### config.mk
export PLATFORM = asap7
export DESIGN_NAME = per2axi_res_channel
export DESIGN_NICKNAME = d
export VERILOG_FILES = /design/src/rtl/per2axi_pkg.sv /design/src/rtl/per2axi_resp_arb.sv /design/src/rtl/per2axi_res_channel.sv
export SDC_FILE = /design/constraint.sdc
export NUM_CORES = 1
export LEC_CHECK = 0
export ABC_AREA = 1
export BUFFER_PORTS_ARGS = -buffer_cell BUFx3_ASAP7_75t_R
export CORE_MARGIN = 2
export CORE_UTILIZATION = 50
export CORNER = TC
export CTS_BUF_LIST = BUFx8_ASAP7_75t_R
export CTS_CLUSTER_SIZE = 40
export DETAILED_ROUTE_END_ITERATION = 8
export PLACE_DENSITY_LB_ADDON = 0.25
export SYNTH_ARGS = -nofsm -noshare
export SYNTH_HDL_FRONTEND = slang
export SYNTH_SLANG_ARGS = --single-unit
### constraint.sdc
# times in ps, capacitances in fF
create_clock -name clk_i -period 375 [get_ports clk_i]
set_input_delay 18.75 -clock clk_i [delete_from_list [all_inputs] [get_ports clk_i]]
set_output_delay 18.75 -clock clk_i [all_outputs]
set_load 10 [all_outputs]
### src/rtl/per2axi_pkg.sv
// Shared definitions for the peripheral-to-AXI bridge: AXI response codes and
// the atomic-operation codes used by the request channel.
package per2axi_pkg;

    localparam logic [1:0] RESP_OKAY   = 2'b00;
    localparam logic [1:0] RESP_EXOKAY = 2'b01;
    localparam logic [1:0] RESP_SLVERR = 2'b10;
    localparam logic [1:0] RESP_DECERR = 2'b11;

    localparam logic [5:0] AMO_NONE = 6'h00;
    localparam logic [5:0] AMO_LR   = 6'h02;
    localparam logic [5:0] AMO_SC   = 6'h03;
    localparam logic [5:0] AMO_SWAP = 6'h01;
    localparam logic [5:0] AMO_ADD  = 6'h00 | 6'h20;
    localparam logic [5:0] AMO_XOR  = 6'h04;
    localparam logic [5:0] AMO_AND  = 6'h0C;
    localparam logic [5:0] AMO_OR   = 6'h08;
    localparam logic [5:0] AMO_MIN  = 6'h10;
    localparam logic [5:0] AMO_MAX  = 6'h14;
    localparam logic [5:0] AMO_MINU = 6'h18;
    localparam logic [5:0] AMO_MAXU = 6'h1C;

    // SC result word returned on a write response: 0 = success, 1 = failure.
    function automatic logic [31:0] sc_result(input logic [1:0] resp);
        return (resp == RESP_EXOKAY) ? 32'h0 : 32'h1;
    endfunction

endpackage

### src/rtl/per2axi_resp_arb.sv
// Two-input toggle-priority arbiter between AXI R and B channels.
// Handshake: a beat transfers on a cycle where valid and ready are both 1.
module per2axi_resp_arb (
    input  logic i_clk,
    input  logic i_rst,
    input  logic i_r_valid,
    input  logic i_b_valid,
    output logic o_r_ready,
    output logic o_b_ready,
    output logic o_sel_b,
    output logic o_prio
);

    logic r_prio;
    logic w_prio_next;
    logic w_conflict;

    assign w_conflict = i_r_valid & i_b_valid;

    always_ff @(posedge i_clk) begin
        if (i_rst) begin
            r_prio <= 1'b0;
        end else begin
            r_prio <= w_prio_next;
        end
    end

    // Priority only flips when both sides compete, so a lone requester never
    // steals the next turn from the other side.
    always_comb begin
        w_prio_next = r_prio;
        if (w_conflict) begin
            w_prio_next = ~r_prio;
        end
    end

    always_comb begin
        o_r_ready = 1'b0;
        o_b_ready = 1'b0;
        if (!i_rst) begin
            o_r_ready = i_r_valid & (~i_b_valid | ~r_prio);
            o_b_ready = i_b_valid & (~i_r_valid |  r_prio);
        end
    end

    assign o_sel_b = o_b_ready;
    assign o_prio  = r_prio;

endmodule

### src/rtl/per2axi_res_channel.sv
// Response half of the peripheral-to-AXI bridge: merges AXI R and B beats into
// a single registered peripheral response stream with per-ID lane selection.
module per2axi_res_channel
    import per2axi_pkg::*;
#(
    parameter int PER_ID_WIDTH   = 5,
    parameter int AXI_ADDR_WIDTH = 32,
    parameter int AXI_DATA_WIDTH = 64,
    parameter int AXI_USER_WIDTH = 6,
    parameter int AXI_ID_WIDTH   = 3
) (
    input  logic                      clk_i,
    input  logic                      rst_i,
    output logic                      per_slave_r_valid_o,
    output logic                      per_slave_r_opc_o,
    output logic [PER_ID_WIDTH-1:0]   per_slave_r_id_o,
    output logic [31:0]               per_slave_r_rdata_o,
    input  logic                      axi_master_r_valid_i,
    input  logic [AXI_DATA_WIDTH-1:0] axi_master_r_data_i,
    input  logic [1:0]                axi_master_r_resp_i,
    input  logic                      axi_master_r_last_i,
    input  logic [AXI_ID_WIDTH-1:0]   axi_master_r_id_i,
    input  logic [AXI_USER_WIDTH-1:0] axi_master_r_user_i,
    output logic                      axi_master_r_ready_o,
    input  logic                      axi_master_b_valid_i,
    input  logic [1:0]                axi_master_b_resp_i,
    input  logic [AXI_ID_WIDTH-1:0]   axi_master_b_id_i,
    input  logic [AXI_USER_WIDTH-1:0] axi_master_b_user_i,
    output logic                      axi_master_b_ready_o,
    input  logic                      trans_req_i,
    input  logic [AXI_ID_WIDTH-1:0]   trans_id_i,
    input  logic [AXI_ADDR_WIDTH-1:0] trans_add_i
);

    localparam int DEPTH = 2 ** AXI_ID_WIDTH;

    logic [DEPTH-1:0]        r_lane;
    logic                    w_r_hs;
    logic                    w_b_hs;
    logic                    w_sel_b;
    logic                    w_arb_prio;
    logic [AXI_ID_WIDTH-1:0] w_sel_id;
    logic [PER_ID_WIDTH-1:0] w_sel_id_oh;
    logic [31:0]             w_r_word;
    logic                    w_unused_bits;

    per2axi_resp_arb u_arb (
        .i_clk     (clk_i),
        .i_rst     (rst_i),
        .i_r_valid (axi_master_r_valid_i),
        .i_b_valid (axi_master_b_valid_i),
        .o_r_ready (axi_master_r_ready_o),
        .o_b_ready (axi_master_b_ready_o),
        .o_sel_b   (w_sel_b),
        .o_prio    (w_arb_prio)
    );

    assign w_r_hs = axi_master_r_valid_i & axi_master_r_ready_o;
    assign w_b_hs = axi_master_b_valid_i & axi_master_b_ready_o;

    // Lane bit is address bit 2: which 32-bit half of the 64-bit beat is wanted.
    always_ff @(posedge clk_i) begin
        if (rst_i) begin
            r_lane <= '0;
        end else if (trans_req_i) begin
            r_lane[trans_id_i] <= trans_add_i[2];
        end
    end

    assign w_r_word = r_lane[axi_master_r_id_i] ? axi_master_r_data_i[63:32]
                                                : axi_master_r_data_i[31:0];
    assign w_sel_id = w_sel_b ? axi_master_b_id_i : axi_master_r_id_i;

    always_comb begin
        w_sel_id_oh = '0;
        for (int i = 0; i < PER_ID_WIDTH; i++) begin
            if (32'(w_sel_id) == i) begin
                w_sel_id_oh[i] = 1'b1;
            end
        end
    end

    always_ff @(posedge clk_i) begin
        if (rst_i) begin
            per_slave_r_valid_o <= 1'b0;
            per_slave_r_opc_o   <= 1'b0;
            per_slave_r_id_o    <= '0;
            per_slave_r_rdata_o <= '0;
        end else if (w_r_hs) begin
            per_slave_r_valid_o <= 1'b1;
            per_slave_r_opc_o   <= axi_master_r_resp_i[1];
            per_slave_r_id_o    <= w_sel_id_oh;
            per_slave_r_rdata_o <= w_r_word;
        end else if (w_b_hs) begin
            per_slave_r_valid_o <= 1'b1;
            per_slave_r_opc_o   <= axi_master_b_resp_i[1];
            per_slave_r_id_o    <= w_sel_id_oh;
            per_slave_r_rdata_o <= sc_result(axi_master_b_resp_i);
        end else begin
            per_slave_r_valid_o <= 1'b0;
        end
    end

    assign w_unused_bits = ^{axi_master_r_last_i, axi_master_r_user_i,
                             axi_master_b_user_i, trans_add_i, w_arb_prio};

    // An AXI ID with no matching one-hot bit means the bridge is misconfigured.
    a_id_in_range: assert property (@(posedge clk_i) disable iff (rst_i)
        (w_r_hs | w_b_hs) |-> (32'(w_sel_id) < PER_ID_WIDTH));

endmodule

# Yosys cells after proc, flatten, opt, wreduce, memory -nomap -nowiden
# Cells that the tools add are included.
[totals]
register_bits = 48
latchBits = 0
mem_bits_rw = 0
romBits = 0
mem_count = 0
[classes]
add_sub_neg = 0
multipliers = 0
n_div = 0
n_lt_le_gt_ge = 3
eq_ne = 5
shifts = 0
muxes = 23
n_bitwise = 10
reduce_logical = 3
[ops]
columns = ["cell", "n"]
rows = [
  ["2-to-1 mux 32 bit", 3],
  ["2-to-1 mux 1 bit", 14],
  ["2-to-1 mux 5 bit", 2],
  ["bitwise mux 8 bit", 1],
  ["less-than comparator 3 x 4 -> 1 bit (second input constant)", 2],
  ["equality test 3 x 2 -> 1 bit (second input constant)", 2],
  ["bitwise AND 1 bit", 5],
  ["binary-select mux 1 bit (select 3 bit)", 1],
  ["demux 1 bit (select 3 bit)", 1],
  ["equality test 3 x 1 -> 1 bit (second input constant)", 1],
  ["equality test 3 bit (second input constant)", 1],
  [">= comparator 3 x 1 -> 1 bit (second input constant)", 1],
  ["logical NOT 3 bit", 1],
  ["2-to-1 mux 3 bit", 1],
  ["inverter 1 bit", 3],
  ["equality test 2 x 1 -> 1 bit (second input constant)", 1],
  ["bitwise OR 1 bit", 2],
  ["nonzero test 2 bit", 1],
  ["logical AND 1 bit", 1],
]

# Longest topological paths before layout
# Gate-level depths: netlist (run 1).
[depth]
depth_word = 9
depth_mapped = 10
ltp_nobuf = 8

# Modules after synthesis
# A second synthesis (run 1) with hierarchy kept.
[hier_totals]
cells_unflattened = 446
area_unflattened_um2 = 49.368
[modules_own_cells]
columns = ["module", "n_inst", "cells_each", "area_each_um2"]
rows = [
  ["per2axi_res_channel", 1, 435, 48.041],
  ["per2axi_resp_arb", 1, 11, 1.327],
]

# Least setup slack after synthesis (run 1)
# No wires, ideal clock.
[synth_timing]
kind = "register to register"
from = "register u_arb.r_prio, in the netlist u_arb.o_prio"
to = "register per_slave_r_id_o[0]"
arrival_time_ps = 227.9
setup_slack_ps = 125.6
path_stages_with_launch = 9
period_less_slack_ps = 249.4
path_cell_list = "DFFHQNx1 -> NAND2x1 -> NAND2x2 -> INVx3 -> NOR2x2 -> BUFx6f -> BUFx6f -> NAND2x1 -> AOI21x1"
[synth_between]
elab_chain_len = 8
[synth_lines]
columns = ["item", "line_no", "rtl"]
rows = [
  ["start: declaration", "per2axi_resp_arb.sv:14", "logic r_prio;"],
  ["start signal: assignment", "per2axi_resp_arb.sv:24", "r_prio <= w_prio_next;"],
  ["bitwise OR 1 bit *", "per2axi_resp_arb.sv:42", "o_b_ready = i_b_valid & (~i_r_valid | r_prio);"],
  ["bitwise AND 1 bit *", "per2axi_resp_arb.sv:42", ""],
  ["2-to-1 mux 1 bit *", "per2axi_resp_arb.sv:40", "if (!i_rst) begin"],
  ["via axi_master_b_ready_o", "per2axi_res_channel.sv:29", "output logic axi_master_b_ready_o,"],
  ["2-to-1 mux 3 bit", "per2axi_res_channel.sv:72", "assign w_sel_id = w_sel_b ? axi_master_b_id_i : axi_master_r_id_i;"],
  ["logical NOT 3 bit", "per2axi_res_channel.sv:77", "if (32'(w_sel_id) == i) begin"],
  ["2-to-1 mux 1 bit", "per2axi_res_channel.sv:77", ""],
  ["2-to-1 mux 5 bit", "per2axi_res_channel.sv:94", "end else if (w_b_hs) begin"],
  ["2-to-1 mux 5 bit", "per2axi_res_channel.sv:89", "end else if (w_r_hs) begin"],
  ["end signal: assignment", "per2axi_res_channel.sv:92", "per_slave_r_id_o <= w_sel_id_oh;"],
  ["end signal: assignment", "per2axi_res_channel.sv:97", "per_slave_r_id_o <= w_sel_id_oh;"],
  ["end: declaration", "per2axi_res_channel.sv:16", "output logic [PER_ID_WIDTH-1:0] per_slave_r_id_o,"],
]
# The timed path passes the listed nets; every way through them passes the cells marked *. The select of a mux whose other input is x is not followed.
# A chain may end at the register's enable or synchronous reset.

# Final worst setup path (run 1)
[layout_timing]
from = "register u_arb.r_prio, in the netlist u_arb.o_prio"
to = "output axi_master_r_ready_o"
[layout_between]
elab_chain_len = 4
[layout_lines]
columns = ["item", "line_no", "rtl"]
rows = [
  ["inverter 1 bit", "per2axi_resp_arb.sv:41", "o_r_ready = i_r_valid & (~i_b_valid | ~r_prio);"],
  ["bitwise OR 1 bit", "per2axi_resp_arb.sv:41", ""],
  ["bitwise AND 1 bit", "per2axi_resp_arb.sv:41", ""],
  ["2-to-1 mux 1 bit", "per2axi_resp_arb.sv:40", ""],
  ["end: declaration", "per2axi_res_channel.sv:24", "output logic axi_master_r_ready_o,"],
]
# No other way between the ends.

==> metrics, run 1 <==
# clock sinks=48; Mapped Nets=570; P&R area growth vs syn=25.69%; WL/cell=1.776 µm; nature of the critical path endpoint=output port; Clk pwr share=27.0%; detailed placement HPWL=904.1 µm; M4 wire len=118 µm; Internal=0.0002743 W; final setup margin=47.74 ps; Comb power frac=33.0%; Flop pwr share=40.0%; Core Footprint=92.36 µm²; Leakage=55.08 nW; remaining antenna violation count after routing=0; switch share=33.44%; Setup TNS Final=0 ps; Chip Width=13.86 µm; Clk pin slew, worst setup/hold paths=17 ps; RSZ-0062 raised after global routing=no; final wirelength=1112 µm; leading post-synthesis cells by cell area=DFFHQNx1, AOI21x1, INVx1; share of cells above drive strength 1=29.32%; worst clock skew=2.143 ps; Iteration-0 DRC Markers=55; vias per std cell=6.038; WP data arrival=309 ps; final clock period utilization by the worst path=87.27%; power per cell area=6741 nW/µm²; vias=3780; Yosys top cell by area=DFFHQNx1; total grt overflow=0; clock root cell=BUFx8; warnings from Yosys=1; Top FF cell, synth=DFFHQNx1; Nets=683; number of global-route vias before repair=3665; Final Instance Area=61.13 µm²; M3 wire length=481 µm; Skew-Pair Late Insertion Delay=48 ps; Setup WS pre-CTS=91.04 ps; Post-route DRC=0; sequential area share after synthesis=28.78%; I/O pins=168; Post-CTS Resized=0; post-synth top area share=28.78%; Slew Limit Fails=0; Post-Place Cell Area=59.91 µm²; Die Y=13.86 µm; gr usage total=7.044%; routability cong.=0.5265; Tmin final=327.3 ps; hold-fix buffers at CTS=0; status=finished clean; DR pass1 iterations=3; # rows=35; switching pwr=0.0001378 W; min-delay worst type=in2reg; Setup Crit Path Kind=reg2out; Synth Cell Area=48.64 µm²; largest net degree at the start of global routing=40; ys async rst share=0%; Mapped Avg Cell Area=0.1098 µm²; Die ar.=192.2 µm²; Max FO, Critical Path=36; DRT M2 WL=412 µm; H-tree lvl count=2; max_slew headroom=39.90%; Max Cap Viol=0; first-pass GRT wire length=1788 µm; Final setup viols=0; TritonCTS clock tree=done; worst endpoint required time=356 ps; antenna cells=0; measured slew at the worst slew-check pin=192.3 ps; Clock Path Buffers=2; final core occ=66.19%; Setup crit start kind=register; post-synthesis register bit count=48; CTS Buf Count=5; Netlist cell types=24; final hold violation count=0; VDD IR-drop max=0.002802 V; Max Fclk=3056 MHz; # Post-CTS Setup Buffers=0; IO buf count=122; Initial Util=52.66%; synthesized instance count=443
path summary, 6_finish.rpt:
path | endpoint | cells past startpoint | slack, ps | startpoint
min reg2reg | per_slave_r_rdata_o[0] | 2 | 66 | per_slave_r_rdata_o[0]
max reg2reg | per_slave_r_rdata_o[6] | 9 | 85 | r_lane[0]
min | r_lane[5] | 2 | 4 | trans_add_i[2]
max | axi_master_r_ready_o | 4 | 48 | u_arb.o_prio
power by group through the flow:
| stage | logic (W) | registers, W | clock network (W) |
|---|---|---|---|
| final | 0.000136 | 0.000165 | 0.000111 |
| after global routing | 0.000142 | 0.000165 | 0.000118 |
| after CTS | 0.000137 | 0.000165 | 0.000113 |
| after detailed placement | 0.000137 | 0.000170 | 0 |
| after global placement | 0.000136 | 0.000170 | 0 |
| after floorplan | 0.000102 | 0.000170 | 0 |
sequential cells by signal, summed over array words and instances (netlist names):
name	cells
u_arb.o_prio	1
per_slave_r_valid_o	1
per_slave_r_id_o	5
r_lane	8
per_slave_r_opc_o	1
per_slave_r_rdata_o	32
cell type report:
| cell class | count | area, µm² |
|---|---|---|
| fillers | 541 | 31.23 |
| multi-input cells | 245 | 26.68 |
| flip-flops and latches | 48 | 14.00 |
| repair buffers | 131 | 11.63 |
| inverters | 125 | 5.555 |
| well taps | 70 | 2.041 |
| clock buffers | 7 | 1.225 |
logic make-up (layout without fill, tap and decap cells):
family	count (synthesis)	count (layout)	share of synthesized area, %
xor gates and xnor gates	1	1	0.3297
DFF	48	48	28.78
buffers and inverters	150	263	16.37
AOI/OAI and AO/OA	160	160	38.19
and+or+nand+nor	84	84	16.34
worst max-delay path: stages (launching register included):
cell and delay [ps]:
DFFHQNx1 64, OAI21x1 26, NOR2x2 18, BUFx3 58
BUFx3 61
per-stage QoR:
stage	hold slack, ps	instances	power (W)
after CTS	3.034	626	0.0004149
final	4.281	626	0.0004121
after floorplan	38.15	443	0.0002724
after global placement	56.42	619	0.0003062
after detailed placement	56.58	619	0.0003073
after global routing	2.158	626	0.0004253
cell usage after synthesis (3+ instances only):
master / n
INVx1: 121
AOI21x1: 108
NAND2x1: 55
DFFHQNx1: 48
OAI21x1: 38
BUFx3: 12
OA211x2: 8
BUFx2: 7
AND3x1: 5
AO21x1: 5
BUFx6f: 5
AND2x2: 4
NAND3x1: 4
NOR2x1: 4
NOR2x2: 3
OR2x2: 3
OR3x1: 3
placed cells by master (no fill, tap or decap), types with 5 or more instances in the layout:
| master | n |
|---|---|
| DFFHQNx1 | 48 |
| OAI21x1 | 38 |
| AO21x1 | 5 |
| BUFx8 | 7 |
| AND3x1 | 5 |
| AOI21x1 | 108 |
| NAND2x1 | 55 |
| INVx1 | 121 |
| BUFx3 | 128 |
| OA211x2 | 8 |
per-layer routing:
layer  vias to the layer above  track usage (%)
M1                        1586                -
M2                        1891            14.88
M3                         215            12.95
M4                          84            3.188
M5                           2            3.678
M6                           2                0
M7                           -                0
Power figures use the tool's default switching activity.
==> run 2: changes to the inputs <==
Settings changed: ABC_AREA 1 to unset.
==> metrics, run 2 <==
share of cells above drive strength 1=39.66% (was 29.32%); number of fill cells=487 (was 541); I/O pins=168 (unchanged); vias=3651 (was 3780); total grt overflow=0 (unchanged); ys async rst share=0% (unchanged); Die Y=13.16 µm (was 13.86 µm); worst endpoint required time=412 ps (was 356 ps); Setup WS pre-CTS=100.3 ps (was 91.04 ps); switch share=31.69% (was 33.44%); measured slew at the worst slew-check pin=175.7 ps (was 192.3 ps); Post-route DRC=0 (unchanged); Clock Path Buffers=2 (unchanged); # rows=33 (was 35); hold-fix buffers at CTS=1 (was 0); reg-to-reg endpoint=per_slave_r_rdata_o[9] (was per_slave_r_rdata_o[6]); number of flip-flops in the largest register=32 (unchanged); Crit Reg-Reg Startpoint=u_arb.o_prio (was r_lane[0]); Largest regs=per_slave_r_rdata_o: 32 flops, r_lane: 8 flops, per_slave_r_id_o: 5 flops (unchanged); P&R area growth vs syn=26.99% (was 25.69%); final clock period utilization by the worst path=74.39% (was 87.27%); Max Cap Viol=0 (unchanged); worst clock skew=2.849 ps (was 2.143 ps); DR pass1 iterations=4 (was 3); post-synth top area share=33.34% (was 28.78%); commonest non-fill, non-tap cell in the layout=BUFx3 (unchanged); Internal=0.0002520 W (was 0.0002743 W); number of global-route vias before repair=3451 (was 3665); synthesized instance count=367 (was 443); Max Fclk=3585 MHz (was 3056 MHz); Skew-Pair Late Insertion Delay=48 ps (about the same); count leader, synth=INVx1 (unchanged); gr usage total=7.494% (was 7.044%); Yosys top cell by area=DFFHQNx1 (unchanged); warnings from Yosys=1 (unchanged); Clk pin slew, worst setup/hold paths=18 ps (was 17 ps); IO buf count=122 (unchanged); Iteration-0 DRC Markers=145 (was 55); routability cong.=0.5499 (was 0.5265); Comb power frac=28.9% (was 33.0%); WP data arrival=316 ps (was 309 ps); TritonCTS clock tree=done (unchanged); Core Footprint=80.83 µm² (was 92.36 µm²); Synth top cells by count=INVx1, DFFHQNx1, OR3x1, OA21x2 (was INVx1, AOI21x1, NAND2x1, DFFHQNx1, OAI21x1); # Post-CTS Setup Buffers=0 (unchanged); remaining antenna violation count after routing=0 (unchanged); Tmin final=279.0 ps (was 327.3 ps); max_slew headroom=45.10% (was 39.90%); WL/cell=2.077 µm (was 1.776 µm); most frequent cells in the layout=BUFx3, INVx1, DFFHQNx1 (was BUFx3, INVx1, AOI21x1); nature of the critical path endpoint=register (was output port); Setup Crit Path Kind=reg2reg (was reg2out); # clock sinks=48 (unchanged); Final setup viols=0 (unchanged); Biggest register=per_slave_r_rdata_o (unchanged); VDD IR-drop max=0.002236 V (was 0.002802 V); Die ar.=173.2 µm² (was 192.2 µm²); Nets=596 (was 683); final setup margin=96.04 ps (was 47.74 ps); first-pass GRT wire length=1729 µm (was 1788 µm); Setup crit start kind=register (unchanged); hold path depth=3 (was 2); Post-CTS Resized=0 (unchanged); largest net degree at the start of global routing=65 (was 40); Leakage=53.21 nW (was 55.08 nW); post-synthesis register bit count=48 (unchanged); clock root cell=BUFx8 (unchanged); Initial Util=51.93% (was 52.66%); worst r2r path cells=4 (was 9); Max FO, Critical Path=48 (was 36); Mapped Nets=494 (was 570); vias per std cell=6.824 (was 6.038); Flop pwr share=45.3% (was 40.0%); Clk pwr share=25.9% (was 27.0%); Mapped Avg Cell Area=0.1144 µm² (was 0.1098 µm²); RSZ-0062 raised after global routing=no (unchanged); Synth Cell Area=41.98 µm² (was 48.64 µm²); Netlist cell types=22 (was 24); min-delay src=axi_master_r_valid_i (was trans_add_i[2]); min-delay worst type=in2reg (unchanged); leading post-synthesis cells by cell area=DFFHQNx1, OR3x1, AND5x1 (was DFFHQNx1, AOI21x1, INVx1); Hold EP=per_slave_r_opc_o (was r_lane[5]); power per cell area=6923 nW/µm² (was 6741 nW/µm²); Slew Limit Fails=0 (unchanged); H-tree lvl count=2 (unchanged); final hold violation count=0 (unchanged); Setup TNS Final=0 ps (unchanged); final wirelength=1111 µm (was 1112 µm); sequential area share after synthesis=33.34% (was 28.78%); Reg2Reg Setup Slack=96 ps (was 85 ps); Chip Width=13.16 µm (was 13.86 µm); Top FF cell, synth=DFFHQNx1 (unchanged); CTS Buf Count=5 (unchanged); switching pwr=0.0001170 W (was 0.0001378 W); antenna cells=0 (unchanged); status=finished clean (unchanged); detailed placement HPWL=817 µm (was 904.1 µm)
==> run 2: changes by cell type after synthesis, moves of 5 or more <==
cell / previous run / this run
INVx1: 121 / 55
AOI21x1: 108 / 3
AND5x1: 0 / 31
BUFx2: 7 / 24
OA21x2: 0 / 34
NAND2x1: 55 / 17
OA211x2: 8 / 13
OR3x1: 3 / 42
NOR2x1: 4 / 33
BUFx3: 12 / 4
OAI21x1: 38 / 2
AND3x1: 5 / 33
==> run 2: per-layer routing <==
layer,global-route usage (%),vias to the layer above,wire length [µm],share of wire [%]
M1,-,1477,-,-
M5,4.422,2,102,9.2
M2,15.88,1830,401,36
M6,0,0,0,0
M4,3.036,88,115,10
M7,0,-,0,0
M3,13.55,254,492,44
==> run 2: kinds of logic (layout without fill, tap and decap cells) <==
group,Yosys count,after routing,synth area share (%)
AOI/OAI and AO/OA,62,62,15.91
DFF,48,48,33.34
buffers and inverters,89,191,12.82
and+or+nand+nor,168,168,37.93
==> run 2: critical path, cell delays in order (launching register included) <==
cell      delay, ps
DFFHQNx1         70
OA211x2          66
BUFx6f           43
AND5x1           52
OR3x1            20
==> run 2: worst max path at each step <==
stage | from | to | cells past startpoint
after floorplan | r_lane[2] | per_slave_r_rdata_o[1] | 6
after global placement | rst_i | per_slave_r_rdata_o[0] | 7
after detailed placement | rst_i | per_slave_r_rdata_o[0] | 7
after CTS | r_lane[2] | per_slave_r_rdata_o[9] | 5
after global routing | r_lane[2] | per_slave_r_rdata_o[10] | 5
final | u_arb.o_prio | per_slave_r_rdata_o[9] | 4
==> run 2: through the flow <==
step	power, W	instance area (µm²)	hold WS, ps	std cells	utilization (%)
6_report	0.0003690	53.30	6.807	535	65.95
5_1_grt	0.0003792	53.30	5.423	535	65.95
4_1_cts	0.0003705	53.30	7.246	535	65.95
3_5_place_dp	0.0002791	52.25	50.04	527	64.65
3_3_place_gp	0.0002785	52.25	49.99	527	64.65
2_1_floorplan	0.0002479	41.98	27.73	367	-
==> run 2: area by class of cell <==
cell class / count / area [µm²] / share of cell area, %
clock buffers: 5 / 0.8748 / 1.641
clock inverters: 2 / 0.1021 / 0.1915
inverters: 55 / 2.420 / 4.540
multi-input cells: 230 / 22.60 / 42.40
flip-flops and latches: 48 / 14.00 / 26.26
well taps: 66 / 1.925 / 3.611
repair buffers: 129 / 11.39 / 21.36
==> run 2: power groups by stage <==
stage          sequential [W]  combinational, W  clock [W]
2_1_floorplan        0.000172         0.0000758          0
3_3_place_gp         0.000173          0.000106          0
3_5_place_dp         0.000173          0.000107          0
4_1_cts              0.000167          0.000107  0.0000963
5_1_grt              0.000167          0.000110   0.000101
6_report             0.000167          0.000106  0.0000954
==> run 3: changes to the inputs <==
Settings changed: CORE_UTILIZATION 50 to 49.
Clock period 375 ps to 270 ps, I/O delays scaled along.
==> metrics, run 3 (same netlist as run 2, synthesis figures left out) <==
largest net degree at the start of global routing=69 (was 65); nature of the critical path endpoint=output port (was register); Setup Crit Path Kind=reg2out (was reg2reg); clock root cell=BUFx8 (unchanged); # clock sinks=48 (unchanged); final clock period utilization by the worst path=97.88%; Setup WS pre-CTS=25.87 ps (was 100.3 ps); share of cells above drive strength 1=40.04% (was 39.66%); routability cong.=0.5552 (was 0.5499); min-delay worst type=in2reg (unchanged); WP data arrival=251 ps (was 316 ps); DRT M2 WL=408 µm (was 401 µm); Largest regs=per_slave_r_rdata_o: 32 flops, r_lane: 8 flops, per_slave_r_id_o: 5 flops (unchanged); Nets=599 (was 596); remaining antenna violation count after routing=0 (unchanged); I/O pins=168 (unchanged); commonest non-fill, non-tap cell in the layout=BUFx3 (unchanged); vias per std cell=6.933 (was 6.824); Biggest register=per_slave_r_rdata_o (unchanged); number of global-route vias before repair=3450 (was 3451); H-tree lvl count=2 (unchanged); WL/cell=2.045 µm (was 2.077 µm); Slew Limit Fails=0 (unchanged); VDD IR-drop max=0.003637 V (was 0.002236 V); Max Cap Viol=0 (unchanged); IO buf count=122 (unchanged); Core Footprint=81.79 µm² (was 80.83 µm²); final setup margin=5.714 ps (was 96.04 ps); M4 wire len=102 µm (was 115 µm); Max Fclk=3784 MHz; # Post-CTS Setup Buffers=0 (unchanged); Post-route DRC=0 (unchanged); first-pass GRT wire length=1731 µm (was 1729 µm); Leakage=54.04 nW (was 53.21 nW); Clock Path Buffers=2 (unchanged); total grt overflow=0 (unchanged); DR pass1 iterations=4 (unchanged); Chip Width=13.26 µm (was 13.16 µm); detailed placement HPWL=806.4 µm (was 817 µm); worst endpoint required time=257 ps (was 412 ps); antenna cells=0 (unchanged); Die Y=13.26 µm (was 13.16 µm); number of flip-flops in the largest register=32 (unchanged); final wirelength=1100 µm (was 1111 µm); CTS Buf Count=5 (unchanged); Skew-Pair Late Insertion Delay=48 ps (about the same); # rows=33 (unchanged); gr usage total=7.361% (was 7.494%); final hold violation count=0 (unchanged); worst clock skew=2.590 ps (was 2.849 ps); status=finished clean (unchanged); number of fill cells=505 (was 487); vias=3730 (was 3651); Iteration-0 DRC Markers=178 (was 145); Setup crit start kind=register (unchanged); Die ar.=175.7 µm² (was 173.2 µm²); Clk pin slew, worst setup/hold paths=17 ps (was 18 ps); measured slew at the worst slew-check pin=105.1 ps (was 175.7 ps); P&R area growth vs syn=28.31% (was 26.99%); most frequent cells in the layout=BUFx3, INVx1, DFFHQNx1 (unchanged); TritonCTS clock tree=done (unchanged); Setup TNS Final=0 ps (unchanged); Tmin final=264.3 ps; power per cell area=9576 nW/µm² (was 6923 nW/µm²); Final setup viols=0 (unchanged); M3 wire length=484 µm (was 492 µm); Max FO, Critical Path=68 (was 48); max_slew headroom=67.17% (was 45.10%); Initial Util=51.32% (was 51.93%)
[run 3: cell count changes in the layout (fill, tap and decap cells not counted), sizes merged]
cell / previous run / this run
BUF: 134 / 137
[run 3: final cells by class]
cell class,instances,area [µm²],share of cell area (%)
Sequential cell,48,14.00,25.99
Inverter,55,2.420,4.494
Clock buffer,5,0.8748,1.624
Timing Repair Buffer,132,11.94,22.17
Multi-Input combinational cell,230,22.60,41.96
Clock inverter,2,0.1021,0.1895
Tap cell,66,1.925,3.573
[run 3: worst max-delay path, cell delays in order, from the launching register on]
cell and delay (ps):
DFFHQNx1 69, OA211x2 40, BUFx8 39, BUFx4f 41
[run 3: where the power goes]
part	internal, W	switching (W)	leakage [nW]
Sequential	0.000225	0.00000710	10.7
Clock	0.0000651	0.0000676	1.27
Combinational	0.0000627	0.0000883	42.1
[run 3: layer usage]
metal | vias to the layer above | global-route usage, % | part of all wire, %
M6 | 0 | 0 | 0
M7 | - | 0 | 0
M5 | 4 | 4.309 | 9.5
M4 | 99 | 2.940 | 9.3
M1 | 1483 | - | -
M2 | 1909 | 15.98 | 37
M3 | 235 | 13.06 | 44
[run 3: timing repair]
action / in CTS / in global routing
resized for setup: 0 / 2
endpoints found under the hold margin: 2 / 0
setup endpoints to repair: 0 / 1
hold buffers: 1 / 0
[run 3: final timing paths]
check                                               end  slack, ps                start  depth (start not counted)
worst min register to register      per_slave_r_id_o[3]         53  per_slave_r_id_o[3]                          1
worst min-delay path                          r_lane[0]          2       trans_add_i[2]                          2
worst max register to register  per_slave_r_rdata_o[21]         16         u_arb.o_prio                          5
worst max-delay path               axi_master_r_ready_o          6         u_arb.o_prio                          3
[run 3: metrics by stage]
step,power (W),instances,hold slack (ps),cell area [µm²],utilization (%)
global placement,0.0003896,530,44.56,52.75,64.49
detailed placement,0.0003903,530,44.93,52.75,64.49
floorplan,0.0003443,367,22.48,41.98,-
global route,0.0005287,538,0.1862,53.86,65.85
finish,0.0005158,538,2.142,53.86,65.85
CTS,0.0005173,538,1.541,53.80,65.78
